<file path="src/rtl/iic_cfg_sequencer_pkg.sv">
// Shared constants and types for the DVI transmitter I2C config sequencer.
// Holds the FSM encoding, the register table entries and the target address.
package iic_cfg_sequencer_pkg;

  localparam logic [6:0] DVI_SLAVE_ADDR = 7'h76;
  localparam int         DVI_NUM_WRITES = 5;

  typedef enum logic [2:0] {
    S_IDLE = 3'd0,
    S_LOAD = 3'd1,
    S_WAIT = 3'd2,
    S_GAP  = 3'd3,
    S_DONE = 3'd4,
    S_FAIL = 3'd5
  } seq_state_t;

  typedef struct packed {
    logic [7:0] ra;
    logic [7:0] hi;
    logic [7:0] lo;
  } dvi_cfg_t;

  // hi = pixel clock above 65 MHz, lo = at or below
  localparam dvi_cfg_t DVI_CFG_0 = '{ra: 8'h49, hi: 8'hC0, lo: 8'hC0};
  localparam dvi_cfg_t DVI_CFG_1 = '{ra: 8'h21, hi: 8'h09, lo: 8'h09};
  localparam dvi_cfg_t DVI_CFG_2 = '{ra: 8'h33, hi: 8'h06, lo: 8'h08};
  localparam dvi_cfg_t DVI_CFG_3 = '{ra: 8'h34, hi: 8'h26, lo: 8'h16};
  localparam dvi_cfg_t DVI_CFG_4 = '{ra: 8'h36, hi: 8'hA0, lo: 8'h60};

endpackage

</file>
<file path="src/rtl/iic_cfg_rom.sv">
// Combinational lookup of the DVI register table.
// Maps (entry index, clock band) to a register address and data byte.
module iic_cfg_rom
  import iic_cfg_sequencer_pkg::*;
#(
  parameter int IW = 3
) (
  input  logic [IW-1:0] idx,
  input  logic          band,
  output logic [7:0]    reg_addr,
  output logic [7:0]    reg_data
);

  dvi_cfg_t e;

  always_comb begin
    e = '0;
    case (int'(idx))
      0:       e = DVI_CFG_0;
      1:       e = DVI_CFG_1;
      2:       e = DVI_CFG_2;
      3:       e = DVI_CFG_3;
      4:       e = DVI_CFG_4;
      default: e = '0;
    endcase
    reg_addr = e.ra;
    reg_data = band ? e.hi : e.lo;
  end

endmodule

</file>
<file path="src/rtl/iic_cfg_sequencer.sv">
// Walks the DVI register table over a req/ack I2C byte-write engine.
// Retries on NACK, spaces writes apart and reruns on a clock-band change.
module iic_cfg_sequencer
  import iic_cfg_sequencer_pkg::*;
#(
  parameter logic [6:0] SLAVE_ADDR = DVI_SLAVE_ADDR,
  parameter int         NUM_WRITES = DVI_NUM_WRITES,
  parameter int         MAX_RETRY  = 3,
  parameter int         GAP_CYCLES = 3000,
  parameter int         GAP_MSB    = 11
) (
  input  logic       Clk,
  input  logic       Reset_n,
  input  logic       Start,
  input  logic       Pixel_clk_greater_than_65Mhz,
  output logic       Wr_req,
  output logic [6:0] Wr_addr,
  output logic [7:0] Wr_reg,
  output logic [7:0] Wr_data,
  input  logic       Wr_ack,
  input  logic       Wr_nack,
  output logic       Done,
  output logic       Error,
  output logic       Busy
);

  localparam int IW = (NUM_WRITES > 1) ? $clog2(NUM_WRITES) : 1;
  localparam int RW = (MAX_RETRY > 0) ? $clog2(MAX_RETRY + 1) : 1;

  typedef logic [IW-1:0]    idx_t;
  typedef logic [RW-1:0]    rty_t;
  typedef logic [GAP_MSB:0] gap_t;

  localparam idx_t I_LAST = idx_t'(NUM_WRITES - 1);
  localparam rty_t R_MAX  = rty_t'(MAX_RETRY);
  localparam gap_t G_LAST = gap_t'(GAP_CYCLES - 1);

  seq_state_t state;
  idx_t       idx;
  rty_t       retry;
  gap_t       gap;
  logic       band;
  logic       boot;
  logic [7:0] rom_reg;
  logic [7:0] rom_data;
  logic       band_chg;
  logic       restart;

  iic_cfg_rom #(.IW(IW)) u_rom (
    .idx      (idx),
    .band     (band),
    .reg_addr (rom_reg),
    .reg_data (rom_data)
  );

  assign Wr_addr  = SLAVE_ADDR;
  assign Busy     = (state != S_IDLE) && (state != S_DONE) && (state != S_FAIL);
  assign band_chg = Pixel_clk_greater_than_65Mhz ^ band;

  // boot makes the first cycle out of reset act as a Start pulse
  assign restart = ((state == S_IDLE) && (Start || boot))
                || ((state == S_DONE) && (Start || band_chg))
                || ((state == S_FAIL) && Start);

  always_ff @(posedge Clk or negedge Reset_n) begin
    if (!Reset_n) begin
      state   <= S_IDLE;
      idx     <= '0;
      retry   <= '0;
      gap     <= '0;
      band    <= 1'b0;
      boot    <= 1'b1;
      Wr_req  <= 1'b0;
      Wr_reg  <= '0;
      Wr_data <= '0;
      Done    <= 1'b0;
      Error   <= 1'b0;
    end else begin
      boot <= 1'b0;
      if (restart) begin
        band  <= Pixel_clk_greater_than_65Mhz;
        idx   <= '0;
        retry <= '0;
        Done  <= 1'b0;
        Error <= 1'b0;
        state <= S_LOAD;
      end else begin
        unique case (state)
          S_LOAD: begin
            Wr_reg  <= rom_reg;
            Wr_data <= rom_data;
            Wr_req  <= 1'b1;
            state   <= S_WAIT;
          end
          S_WAIT: begin
            if (Wr_ack) begin
              Wr_req <= 1'b0;
              gap    <= '0;
              if (!Wr_nack) begin
                if (idx == I_LAST) begin
                  Done  <= 1'b1;
                  state <= S_DONE;
                end else begin
                  idx   <= idx + 1'b1;
                  retry <= '0;
                  state <= S_GAP;
                end
              end else if (retry != R_MAX) begin
                retry <= retry + 1'b1;
                state <= S_GAP;
              end else begin
                Error <= 1'b1;
                state <= S_FAIL;
              end
            end
          end
          S_GAP: begin
            if (gap == G_LAST) begin
              gap   <= '0;
              state <= S_LOAD;
            end else begin
              gap <= gap + 1'b1;
            end
          end
          S_IDLE, S_DONE, S_FAIL: ;
          default: state <= S_IDLE;
        endcase
      end
    end
  end

endmodule

</file>
<file path="config.mk">
export PLATFORM = ihp-sg13g2
export DESIGN_NAME = iic_cfg_sequencer
export DESIGN_NICKNAME = d
export VERILOG_FILES = /design/src/rtl/iic_cfg_sequencer_pkg.sv /design/src/rtl/iic_cfg_rom.sv /design/src/rtl/iic_cfg_sequencer.sv
export SDC_FILE = /design/constraint.sdc
export NUM_CORES = 1
export LEC_CHECK = 0
export BUFFER_PORTS_ARGS = -buffer_cell sg13g2_buf_1
export CAP_MARGIN = 20
export CORE_ASPECT_RATIO = 0.8
export CORE_MARGIN = 17
export CORE_UTILIZATION = 50
export DETAILED_ROUTE_END_ITERATION = 6
export HOLD_SLACK_MARGIN = 0.1
export PLACE_DENSITY = 0.79
export REMOVE_ABC_BUFFERS = 1
export SKIP_CTS_REPAIR_TIMING = 1
export SLEW_MARGIN = 20
export SYNTH_ARGS = -nofsm -noshare
export SYNTH_HDL_FRONTEND = slang
export SYNTH_SLANG_ARGS = --single-unit
</file>
<file path="constraint.sdc">
create_clock -name Clk -period 1.3 [get_ports Clk]
set_input_delay 0.195 -clock Clk [delete_from_list [all_inputs] [get_ports Clk]]
set_output_delay 0.195 -clock Clk [all_outputs]
set_load 0.01 [all_outputs]
</file>
==> impl_metrics.env, run 1 <==
export IMPL_status="finished clean"
export IMPL_dpl_cell_area_sq_um=3820
export IMPL_area_growth_syn_to_layout_pct=10.5
export IMPL_fmax_mhz=832
export IMPL_drv_fanout=0
export IMPL_grt_max_degree=9
export IMPL_critPathKind="register to register"
export IMPL_grt_usage_pct=6.27
export IMPL_critPathSlowestCell="dfrbpq_1"
export IMPL_crit_path_end_kind="register"
export IMPL_critPathArrivalTime_ns=1.31
export IMPL_reg2reg_from="gap[7]"
export IMPL_core_area_sq_um=6760
export IMPL_cts_tree="built"
export IMPL_cp_start_kind="register"
export IMPL_rsz0062_at_grt="no"
export IMPL_clock_sinks=38
export IMPL_cts_max_level=3
export IMPL_busiest_layer="Metal2"
export IMPL_die_w_um=129
export IMPL_drc=0
export IMPL_r2r_slack_ns=0.1
export IMPL_maxCapViolCount=0
export IMPL_yosys_warnings=1
export IMPL_final_util_pct=58.7
export IMPL_synthesis_area_sq_um=3590
export IMPL_die_h_um=110
export IMPL_skew_ns=0.00509
export IMPL_setup_tns_final_ns=0
export IMPL_via_per_inst=6.02
export IMPL_cp_num_cells=6
export IMPL_globalRoutemetal4Util_pct=0
export IMPL_synth_cell_type_count=32
export IMPL_ff2ff_path_depth=6
export IMPL_rows=19
export IMPL_synth_top_area_share_pct=51.9
export IMPL_hold_violations=0
export IMPL_dr_pass1_iters=4
export IMPL_seqPwrFrac_pct=73.6
export IMPL_finalNetCount=267
export IMPL_clk_path_buf_depth=2
export IMPL_cts_root_buf="buf_4"
export IMPL_die_area_sq_um=14100
export IMPL_cpPeakStageDelay_ns=0.22
export IMPL_gp_congestion=0.466
export IMPL_antenna_found_initial=0
export IMPL_fin_crit_sh_pct=92.4
export IMPL_power_leakage_nw=189
export IMPL_grt_use_metal3_pct=10.3
export IMPL_critPathTopFamily="compound AO/OA/AOI/OAI gates"
export IMPL_avgRoutedWirePerCell_um=22.7
export IMPL_maxSlewViolCount=0
export IMPL_ios=33
export IMPL_tightest_slew_ns=0.227
export IMPL_ir_drop_v=0.00399
export IMPL_ys_ff_latch=38
export IMPL_whs_path_depth=2
export IMPL_grt_overflow=0
export IMPL_rr_endpoint="gap[9]"
export IMPL_critPathBufInv=1
export IMPL_final_antenna_net_count=0
export IMPL_power_internal_mw=1.82
export IMPL_grt_pass1_vias=1618
export IMPL_synthCells=216
export IMPL_n_antenna_cell=0
export IMPL_hp_start="Pixel_clk_greater_than_65Mhz"
export IMPL_instances_no_fill=261
export IMPL_insertion_delay_ns=0.22
export IMPL_relSlewSlack_pct=91.0
export IMPL_pwr_share_comb_pct=2.0
export IMPL_metal2_usage_pct=15.2
export IMPL_port_buffers=24
export IMPL_yosysTopAreaCell="dfrbpq_1"
export IMPL_post_route_min_period_ns=1.20
export IMPL_seq_area_frac_synth_pct=51.9
export IMPL_setup_viol=0
export IMPL_cts_inserted_buffers=9
export IMPL_cp_data_required_time_ns=1.41
export IMPL_start_util_pct=53.1
export IMPL_crit_path_max_fanout=6
export IMPL_crit_chain="nand3_1, nor4_2, a21o_2, buf_2, o21ai_1, a21o_1"
export IMPL_syn_area_per_cell_sq_um=16.6
export IMPL_whs_endpoint="band"
export IMPL_synth_area_top_cells="dfrbpq_1, o21ai_1, a21o_1"
export IMPL_powerDensity_nw_per_um2=531
export IMPL_clk_pin_slew_ns=0.04
export IMPL_tapcell_inserted=0
export IMPL_drive_gt1_share_pct=8.43
export IMPL_p_sw_share_pct=13.7
export IMPL_largest_register_ffs=12
export IMPL_p_sw_uw=288
export IMPL_hold_class="primary input to register"
export IMPL_n_fill_cell=373
export IMPL_place_ws_ns=0.135
export IMPL_design_area_sq_um=3960
export IMPL_dp_hpwl_um=4610
export IMPL_dp_cells=250
export IMPL_clkPwrFrac_pct=24.5
export IMPL_drtIter0Drc=53
export IMPL_postRouteWirelength_um=5930
export IMPL_vias=1571
export IMPL_fin_ws_ns=0.0985
export IMPL_grt_pass1_wl_um=9890
[cell families (layout without fill, tap and decap cells)]
kind of cell | count (synthesis) | count (layout) | share of synthesized area [%]
buffers and inverters | 32 | 70 | 6.83
and+or+nand+nor | 83 | 83 | 21.6
other | 2 | 9 | 0.404
AOI/OAI and AO/OA | 49 | 49 | 14.1
xor gates and xnor gates | 8 | 8 | 3.24
muxes | 4 | 4 | 2.02
DFF | 38 | 38 | 51.9
[worst reg2reg max path: cells and delay by family, from the launching register on]
kind | cells | stage delay (ns)
AOI/OAI and AO/OA | 3 | 0.39
and+or+nand+nor | 2 | 0.37
DFF | 1 | 0.22
buffers and inverters | 1 | 0.11
[layout make-up]
type	instances	area, sq um	share of cell area [%]
Sequential cell	38	1860	47.0
Inverter	13	70.8	1.78
Clock inverter	2	10.9	0.275
Tie cell	9	65.3	1.65
Multi-Input combinational cell	144	1470	37.0
Timing Repair Buffer	46	357	9.02
Clock buffer	9	131	3.30
[stage by stage]
| step | hold WS, ns | total power, mW |
|---|---|---|
| 5_1_grt | 0.170 | 2.18 |
| 4_1_cts | 0.187 | 2.12 |
| 2_1_floorplan | 0.286 | 1.58 |
| 6_report | 0.195 | 2.11 |
| 3_3_place_gp | 0.272 | 1.61 |
| 3_5_place_dp | 0.279 | 1.61 |
[per-layer routing]
layer	wire length, um	share of wire [%]
Metal5	0	0
Metal4	165	2.8
Metal3	2790	47
Metal2	2980	50
[synth_stat cells]
cell,n
dfrbpq_1,38
o21ai_1,19
a21oi_1,15
buf_1,15
nand2_1,14
inv_1,13
a21o_1,12
nor2_1,12
nand2b_1,10
nor3_1,8
nand3_1,7
nor4_1,6
or2_1,5
xnor2_1,5
mux2_1,4
nor2b_1,4
nand4_1,3
nor2_2,3
xor2_1,3
a221oi_1,2
and2_1,2
and3_1,2
buf_2,2
buf_8,2
nand3b_1,2
nor2b_2,2
a21o_2,1
and4_1,1
nor3_2,1
nor4_2,1
tiehi,1
tielo,1
[power by group through the flow]
stage	clock (mW)	combinational, mW	sequential [mW]
finish	0.515	0.0414	1.55
global route	0.581	0.0471	1.55
CTS	0.531	0.0413	1.55
detailed placement	0	0.0410	1.57
global placement	0	0.0403	1.57
floorplan	0	0.0117	1.57
[layout by cell type, fill, tap and decap left out]
master	instances
buf_2	4
nand2_1	14
dfrbpq_1	38
nor2_2	3
nand3b_1	2
xor2_1	3
xnor2_1	5
nor3_2	1
tiehi	6
or2_1	5
nor4_1	6
nor2b_2	2
buf_8	1
o21ai_1	19
tielo	3
nor2_1	12
a21o_2	1
buf_1	41
a21o_1	12
nor4_2	1
a21oi_1	15
a221oi_1	2
nor3_1	8
mux2_1	4
and4_1	1
nand3_1	7
nand4_1	3
inv_1	15
nand2b_1	10
buf_4	9
and2_1	2
nor2b_1	4
and3_1	2
[worst max-delay path by stage]
stage / to / startpoint
4_1_cts: gap[9] / gap[7]
2_1_floorplan: Wr_data[0] / state[0]
3_5_place_dp: gap[9] / gap[7]
3_3_place_gp: gap[8] / gap[8]
6_report: gap[9] / gap[7]
5_1_grt: gap[4] / gap[7]
Power figures use the tool's default switching activity.
==> run 2: changes to the inputs <==
--- a/config.mk
+++ b/config.mk
@@ -13,8 +13,10 @@
 export DETAILED_ROUTE_END_ITERATION = 6
 export HOLD_SLACK_MARGIN = 0.1
 export PLACE_DENSITY = 0.79
+export RECOVER_POWER = 25
 export REMOVE_ABC_BUFFERS = 1
 export SKIP_CTS_REPAIR_TIMING = 1
+export SKIP_LAST_GASP = 1
 export SLEW_MARGIN = 20
 export SYNTH_ARGS = -nofsm -noshare
 export SYNTH_HDL_FRONTEND = slang
==> constraint.sdc (replaced) <==
create_clock -name Clk -period 1.15 [get_ports Clk]
set_input_delay 0.1725 -clock Clk [delete_from_list [all_inputs] [get_ports Clk]]
set_output_delay 0.1725 -clock Clk [all_outputs]
set_load 0.01 [all_outputs]
==> run 2 against run 1 <==
Against the previous run:
- first-iteration DRC count up 30%
- die area unchanged
- maximum frequency rose by 8.6%
- critical endpoint is now gap[11]
- largest cell class unchanged
- largest power group unchanged
==> impl_metrics.env, run 2 (synthesized netlist as in run 1, its figures left out) <==
export IMPL_tapcell_inserted=0
export IMPL_maxSlewViolCount=0
export IMPL_critPathArrivalTime_ns=1.22
export IMPL_rows=19
export IMPL_gp_congestion=0.466
export IMPL_clk_pin_slew_ns=0.04
export IMPL_cp_data_required_time_ns=1.26
export IMPL_wl_metal3_um=2910
export IMPL_finalNetCount=281
export IMPL_final_antenna_net_count=0
export IMPL_power_leakage_nw=185
export IMPL_start_util_pct=53.1
export IMPL_setup_viol=0
export IMPL_dp_hpwl_um=4640
export IMPL_cts_root_buf="buf_4"
export IMPL_powerDensity_nw_per_um2=588
export IMPL_tightest_slew_ns=0.222
export IMPL_critPathBufInv=0
export IMPL_whs_path_depth=2
export IMPL_hold_class="primary input to register"
export IMPL_layout_common_cells="buf_1, dfrbpq_1, o21ai_1"
export IMPL_grt_pass1_wl_um=9910
export IMPL_power_internal_mw=2.05
export IMPL_wl_metal2_um=3100
export IMPL_avgRoutedWirePerCell_um=22.2
export IMPL_die_h_um=110
export IMPL_core_area_sq_um=6760
export IMPL_critPathKind="register to register"
export IMPL_mostFrequentLayoutCell="buf_1"
export IMPL_drive_gt1_share_pct=8.36
export IMPL_cts_tree="built"
export IMPL_ff2ff_path_depth=5
export IMPL_grt_overflow=0
export IMPL_vias=1629
export IMPL_ir_drop_v=0.00763
export IMPL_clkPwrFrac_pct=24.9
export IMPL_n_antenna_cell=0
export IMPL_critPathSlowestCell="dfrbpq_1"
export IMPL_wl_metal4_um=104
export IMPL_crit_path_max_fanout=6
export IMPL_cp_start_kind="register"
export IMPL_p_total_mw=2.39
export IMPL_die_w_um=129
export IMPL_fmax_mhz=904
export IMPL_via_per_inst=5.92
export IMPL_drtIter0Drc=69
export IMPL_maxCapViolCount=0
export IMPL_top_layer="Metal4"
export IMPL_rsz0062_at_grt="yes"
export IMPL_fin_crit_sh_pct=96.2
export IMPL_relSlewSlack_pct=91.2
export IMPL_cp_num_cells=5
export IMPL_dr_pass1_iters=4
export IMPL_crit_chain="and4_1, nand3_1, nor4_1, nor2b_1, a21o_1"
export IMPL_ios=33
export IMPL_cts_inserted_buffers=9
export IMPL_drc=0
export IMPL_grt_pass1_vias=1640
export IMPL_hold_violations=0
export IMPL_clk_path_buf_depth=2
export IMPL_crit_path_end_kind="register"
export IMPL_drv_fanout=0
export IMPL_hold_slack_ns=0.159
export IMPL_post_route_min_period_ns=1.11
export IMPL_grt_max_degree=9
export IMPL_insertion_delay_ns=0.23
export IMPL_clock_sinks=38
export IMPL_area_growth_syn_to_layout_pct=13.3
export IMPL_postRouteWirelength_um=6110
export IMPL_port_buffers=24
export IMPL_antenna_found_initial=0
export IMPL_cts_max_level=3
export IMPL_grt_usage_pct=6.34
export IMPL_skew_ns=0.00796
export IMPL_status="finished clean"
export IMPL_p_sw_uw=339
export IMPL_seqPwrFrac_pct=73.2
export IMPL_p_sw_share_pct=14.2
export IMPL_largest_register_ffs=12
export IMPL_pwr_share_comb_pct=1.9
export IMPL_cpPeakStageDelay_ns=0.24
export IMPL_critPathTopFamily="simple AND/OR/NAND/NOR gates"
export IMPL_die_area_sq_um=14100
## run 2: cell types whose count changed in the layout (fill, tap and decap cells not counted), sizes merged
cell,change
buf,+14
## run 2: final cells by class
type,instances,area [sq um]
Clock buffer,9,131
Clock inverter,2,10.9
Fill cell,365,2690
Inverter,13,70.8
Multi-Input combinational cell,144,1470
Sequential cell,38,1860
Tie cell,9,65.3
Timing Repair Buffer,60,461
## run 2: power by group through the flow
| stage | Combinational [mW] | Sequential, mW | Clock (mW) |
|---|---|---|---|
| 2_1_floorplan | 0.0132 | 1.77 | 0 |
| 3_3_place_gp | 0.0470 | 1.77 | 0 |
| 3_5_place_dp | 0.0480 | 1.77 | 0 |
| 4_1_cts | 0.0482 | 1.75 | 0.606 |
| 5_1_grt | 0.0513 | 1.75 | 0.675 |
| 6_report | 0.0461 | 1.75 | 0.595 |
## run 2: through the flow
| step | setup slack (ns) | std cells | util, % | cell area [sq um] | setup TNS [ns] |
|---|---|---|---|---|---|
| finish | 0.0441 | 275 | 60.2 | 4070 | 0 |
| global route | -0.0321 | 275 | 60.2 | 4070 | -0.0578 |
| CTS | 0.0734 | 269 | 59.9 | 4050 | 0 |
| detailed placement | 0.0899 | 258 | 57.8 | 3900 | 0 |
| global placement | 0.103 | 258 | 57.8 | 3900 | 0 |
| floorplan | -0.0273 | 204 | - | 3470 | -0.105 |
## run 2: routing by layer
layer	up-vias	track usage, %
Metal3	15	11.1
Metal2	744	14.6
Metal5	-	0
Metal1	870	-
Metal4	0	0
## run 2: path summary, 6_finish.rpt
path,from,to,slack (ns)
setup / recovery,gap[0],gap[11],0.04
hold / removal,Pixel_clk_greater_than_65Mhz,band,0.16
setup reg to reg,gap[0],gap[11],0.04
hold reg to reg,Wr_data[7],Wr_data[7],0.29
max in group asynchronous,Reset_n,gap[8],0.36
min in group asynchronous,Reset_n,Wr_reg[5],0.24
## run 2: worst register-to-register path, stage delays in order (launching register included)
cell and delay (ns):
dfrbpq_1 0.24, and4_1 0.21, nand3_1 0.19, nor4_1 0.14
nor2b_1 0.14, a21o_1 0.08
==> run 3: changes to the inputs <==
--- a/config.mk
+++ b/config.mk
@@ -5,6 +5,7 @@
 export SDC_FILE = /design/constraint.sdc
 export NUM_CORES = 1
 export LEC_CHECK = 0
+export ABC_AREA = 1
 export BUFFER_PORTS_ARGS = -buffer_cell sg13g2_buf_1
 export CAP_MARGIN = 20
 export CORE_ASPECT_RATIO = 0.8
==> run 3 against run 2 <==
Against the previous run:
- critical path depth is 5 higher
- critical endpoint is now idx[2]
- worst hold slack worse by 0.015 ns
- die area shrank 3.0%
- highest routed layer is now Metal5
==> impl_metrics.env, run 3 <==
export IMPL_clk_path_buf_depth=2
export IMPL_cp_data_required_time_ns=1.26
export IMPL_cts_inserted_buffers=9
export IMPL_dr_pass1_iters=4
export IMPL_gp_congestion=0.476
export IMPL_power_leakage_nw=181
export IMPL_relSlewSlack_pct=91.0
export IMPL_crit_path_end_kind="register"
export IMPL_fin_crit_sh_pct=99.2
export IMPL_maxCapViolCount=0
export IMPL_yosys_warnings=1
export IMPL_avgRoutedWirePerCell_um=21.1
export IMPL_drc=0
export IMPL_post_route_min_period_ns=1.14
export IMPL_dp_hpwl_um=4680
export IMPL_ys_flop_type="dfrbpq_1"
export IMPL_dpl_cell_area_sq_um=3760
export IMPL_vias=1656
export IMPL_wl_metal4_um=212
export IMPL_synthCells=230
export IMPL_seq_area_frac_synth_pct=54.1
export IMPL_drive_gt1_share_pct=12.9
export IMPL_design_area_sq_um=3960
export IMPL_cts_tree="built"
export IMPL_cts_root_buf="buf_4"
export IMPL_via_per_inst=5.77
export IMPL_grt_use_metal3_pct=10.5
export IMPL_ir_drop_v=0.0121
export IMPL_drtIter0Drc=126
export IMPL_final_antenna_net_count=0
export IMPL_grt_usage_pct=6.27
export IMPL_clk_pin_slew_ns=0.04
export IMPL_die_w_um=127
export IMPL_grt_pass1_vias=1674
export IMPL_synth_top_area_share_pct=54.1
export IMPL_core_area_sq_um=6620
export IMPL_start_util_pct=51.9
export IMPL_synth_cell_type_count=26
export IMPL_largest_register_ffs=12
export IMPL_yosysTopAreaCell="dfrbpq_1"
export IMPL_mostFrequentLayoutCell="buf_1"
export IMPL_tapcell_inserted=0
export IMPL_powerDensity_nw_per_um2=1010
export IMPL_skew_ns=0.00542
export IMPL_hold_violations=0
export IMPL_area_growth_syn_to_layout_pct=15.1
export IMPL_p_total_mw=4.01
export IMPL_syn_area_per_cell_sq_um=14.9
export IMPL_wl_metal2_um=3060
export IMPL_antenna_found_initial=0
export IMPL_maxSlewViolCount=0
export IMPL_grt_overflow=0
export IMPL_globalRoutemetal4Util_pct=0
export IMPL_synthesis_area_sq_um=3440
export IMPL_ys_top_cells_by_count="nand2_1, dfrbpq_1, inv_1"
export IMPL_insertion_delay_ns=0.22
export IMPL_setup_viol=0
export IMPL_layout_common_cells="buf_1, nand2_1, dfrbpq_1"
export IMPL_hold_class="primary input to register"
export IMPL_crit_path_max_fanout=4
export IMPL_die_h_um=108
export IMPL_ys_ff_latch=38
export IMPL_status="finished clean"
export IMPL_grt_max_degree=9
export IMPL_critPathKind="register to register"
export IMPL_finalNetCount=293
export IMPL_grt_pass1_wl_um=9580
export IMPL_final_util_pct=59.8
export IMPL_busiest_layer="Metal2"
export IMPL_tightest_slew_ns=0.224
export IMPL_ios=33
export IMPL_postRouteWirelength_um=6060
export IMPL_critPathArrivalTime_ns=1.25
export IMPL_n_antenna_cell=0
export IMPL_fmax_mhz=876
export IMPL_cts_max_level=3
export IMPL_clock_sinks=38
export IMPL_setup_tns_final_ns=0
export IMPL_synth_area_top_cells="dfrbpq_1, nand2_1, inv_1"
export IMPL_port_buffers=24
export IMPL_wl_metal3_um=2770
export IMPL_die_area_sq_um=13700
export IMPL_place_ws_ns=0.0355
export IMPL_metal2_usage_pct=15.1
export IMPL_fin_ws_ns=0.00868
export IMPL_drv_fanout=0
export IMPL_rows=19
export IMPL_n_fill_cell=369
export IMPL_cp_start_kind="register"
export IMPL_yosysMostFrequentCell="nand2_1"
==> run 3: cell count changes in the layout (fill, tap and decap cells not counted), moves of 6 or more <==
cell / before / now
nand3_1: 7 / 13
buf_1: 54 / 46
nor4_1: 6 / 0
nand2_1: 14 / 41
inv_1: 15 / 31
nand2b_1: 10 / 3
==> run 3: cells by family after synthesis <==
| logic type | synth area share (%) |
|---|---|
| mux | 0.528 |
| other cells | 0.422 |
| simple gates | 25.4 |
| buf+inv | 7.92 |
| compound gates | 11.6 |
| flops | 54.1 |
==> run 3: layout make-up <==
class,instances,area (sq um),area share [%]
Sequential cell,38,1870,47.3
Timing Repair Buffer,50,376,9.49
Multi-Input combinational cell,145,1310,33.0
Clock inverter,2,10.9,0.275
Tie cell,9,65.3,1.65
Clock buffer,9,131,3.30
Inverter,34,198,5.00
==> run 3: metal layers <==
layer	part of all wire [%]	vias up
Metal1	-	870
Metal2	51	748
Metal3	46	36
Metal4	3.5	2
Metal5	0.25	-
==> run 3: metrics by stage <==
step,std cells,hold slack [ns]
finish,287,0.144
global route,287,0.145
floorplan,226,0.253
detailed placement,272,0.283
global placement,272,0.281
CTS,283,0.134
==> run 3: critical path, cell delays in order (launching register included) <==
cell and delay [ns]:
dfrbpq_2 0.21, inv_4 0.03, nand2_2 0.07, nor2_2 0.11
inv_2 0.05, nor2_2 0.07, inv_2 0.06, nor3_2 0.18
inv_2 0.07, nor3_1 0.11, nor3_1 0.06
==> run 3: path summary, 6_finish.rpt <==
kind,cells past startpoint,startpoint,end,slack (ns)
max in group asynchronous,3,Reset_n,idx[0],0.54
worst min register to register,2,retry[1],retry[1],0.29
worst max register to register,10,state[2],idx[2],0.009
worst max-delay path,10,state[2],idx[2],0.009
min in group asynchronous,1,Reset_n,Wr_data[0],0.24
worst min-delay path,3,Pixel_clk_greater_than_65Mhz,band,0.14
==> run 3: report_power, final <==
group,switching [mW],internal [mW]
clock,0.288,0.291
combinational,0.688,0.389
sequential,0.126,2.23
total,1.10,2.91
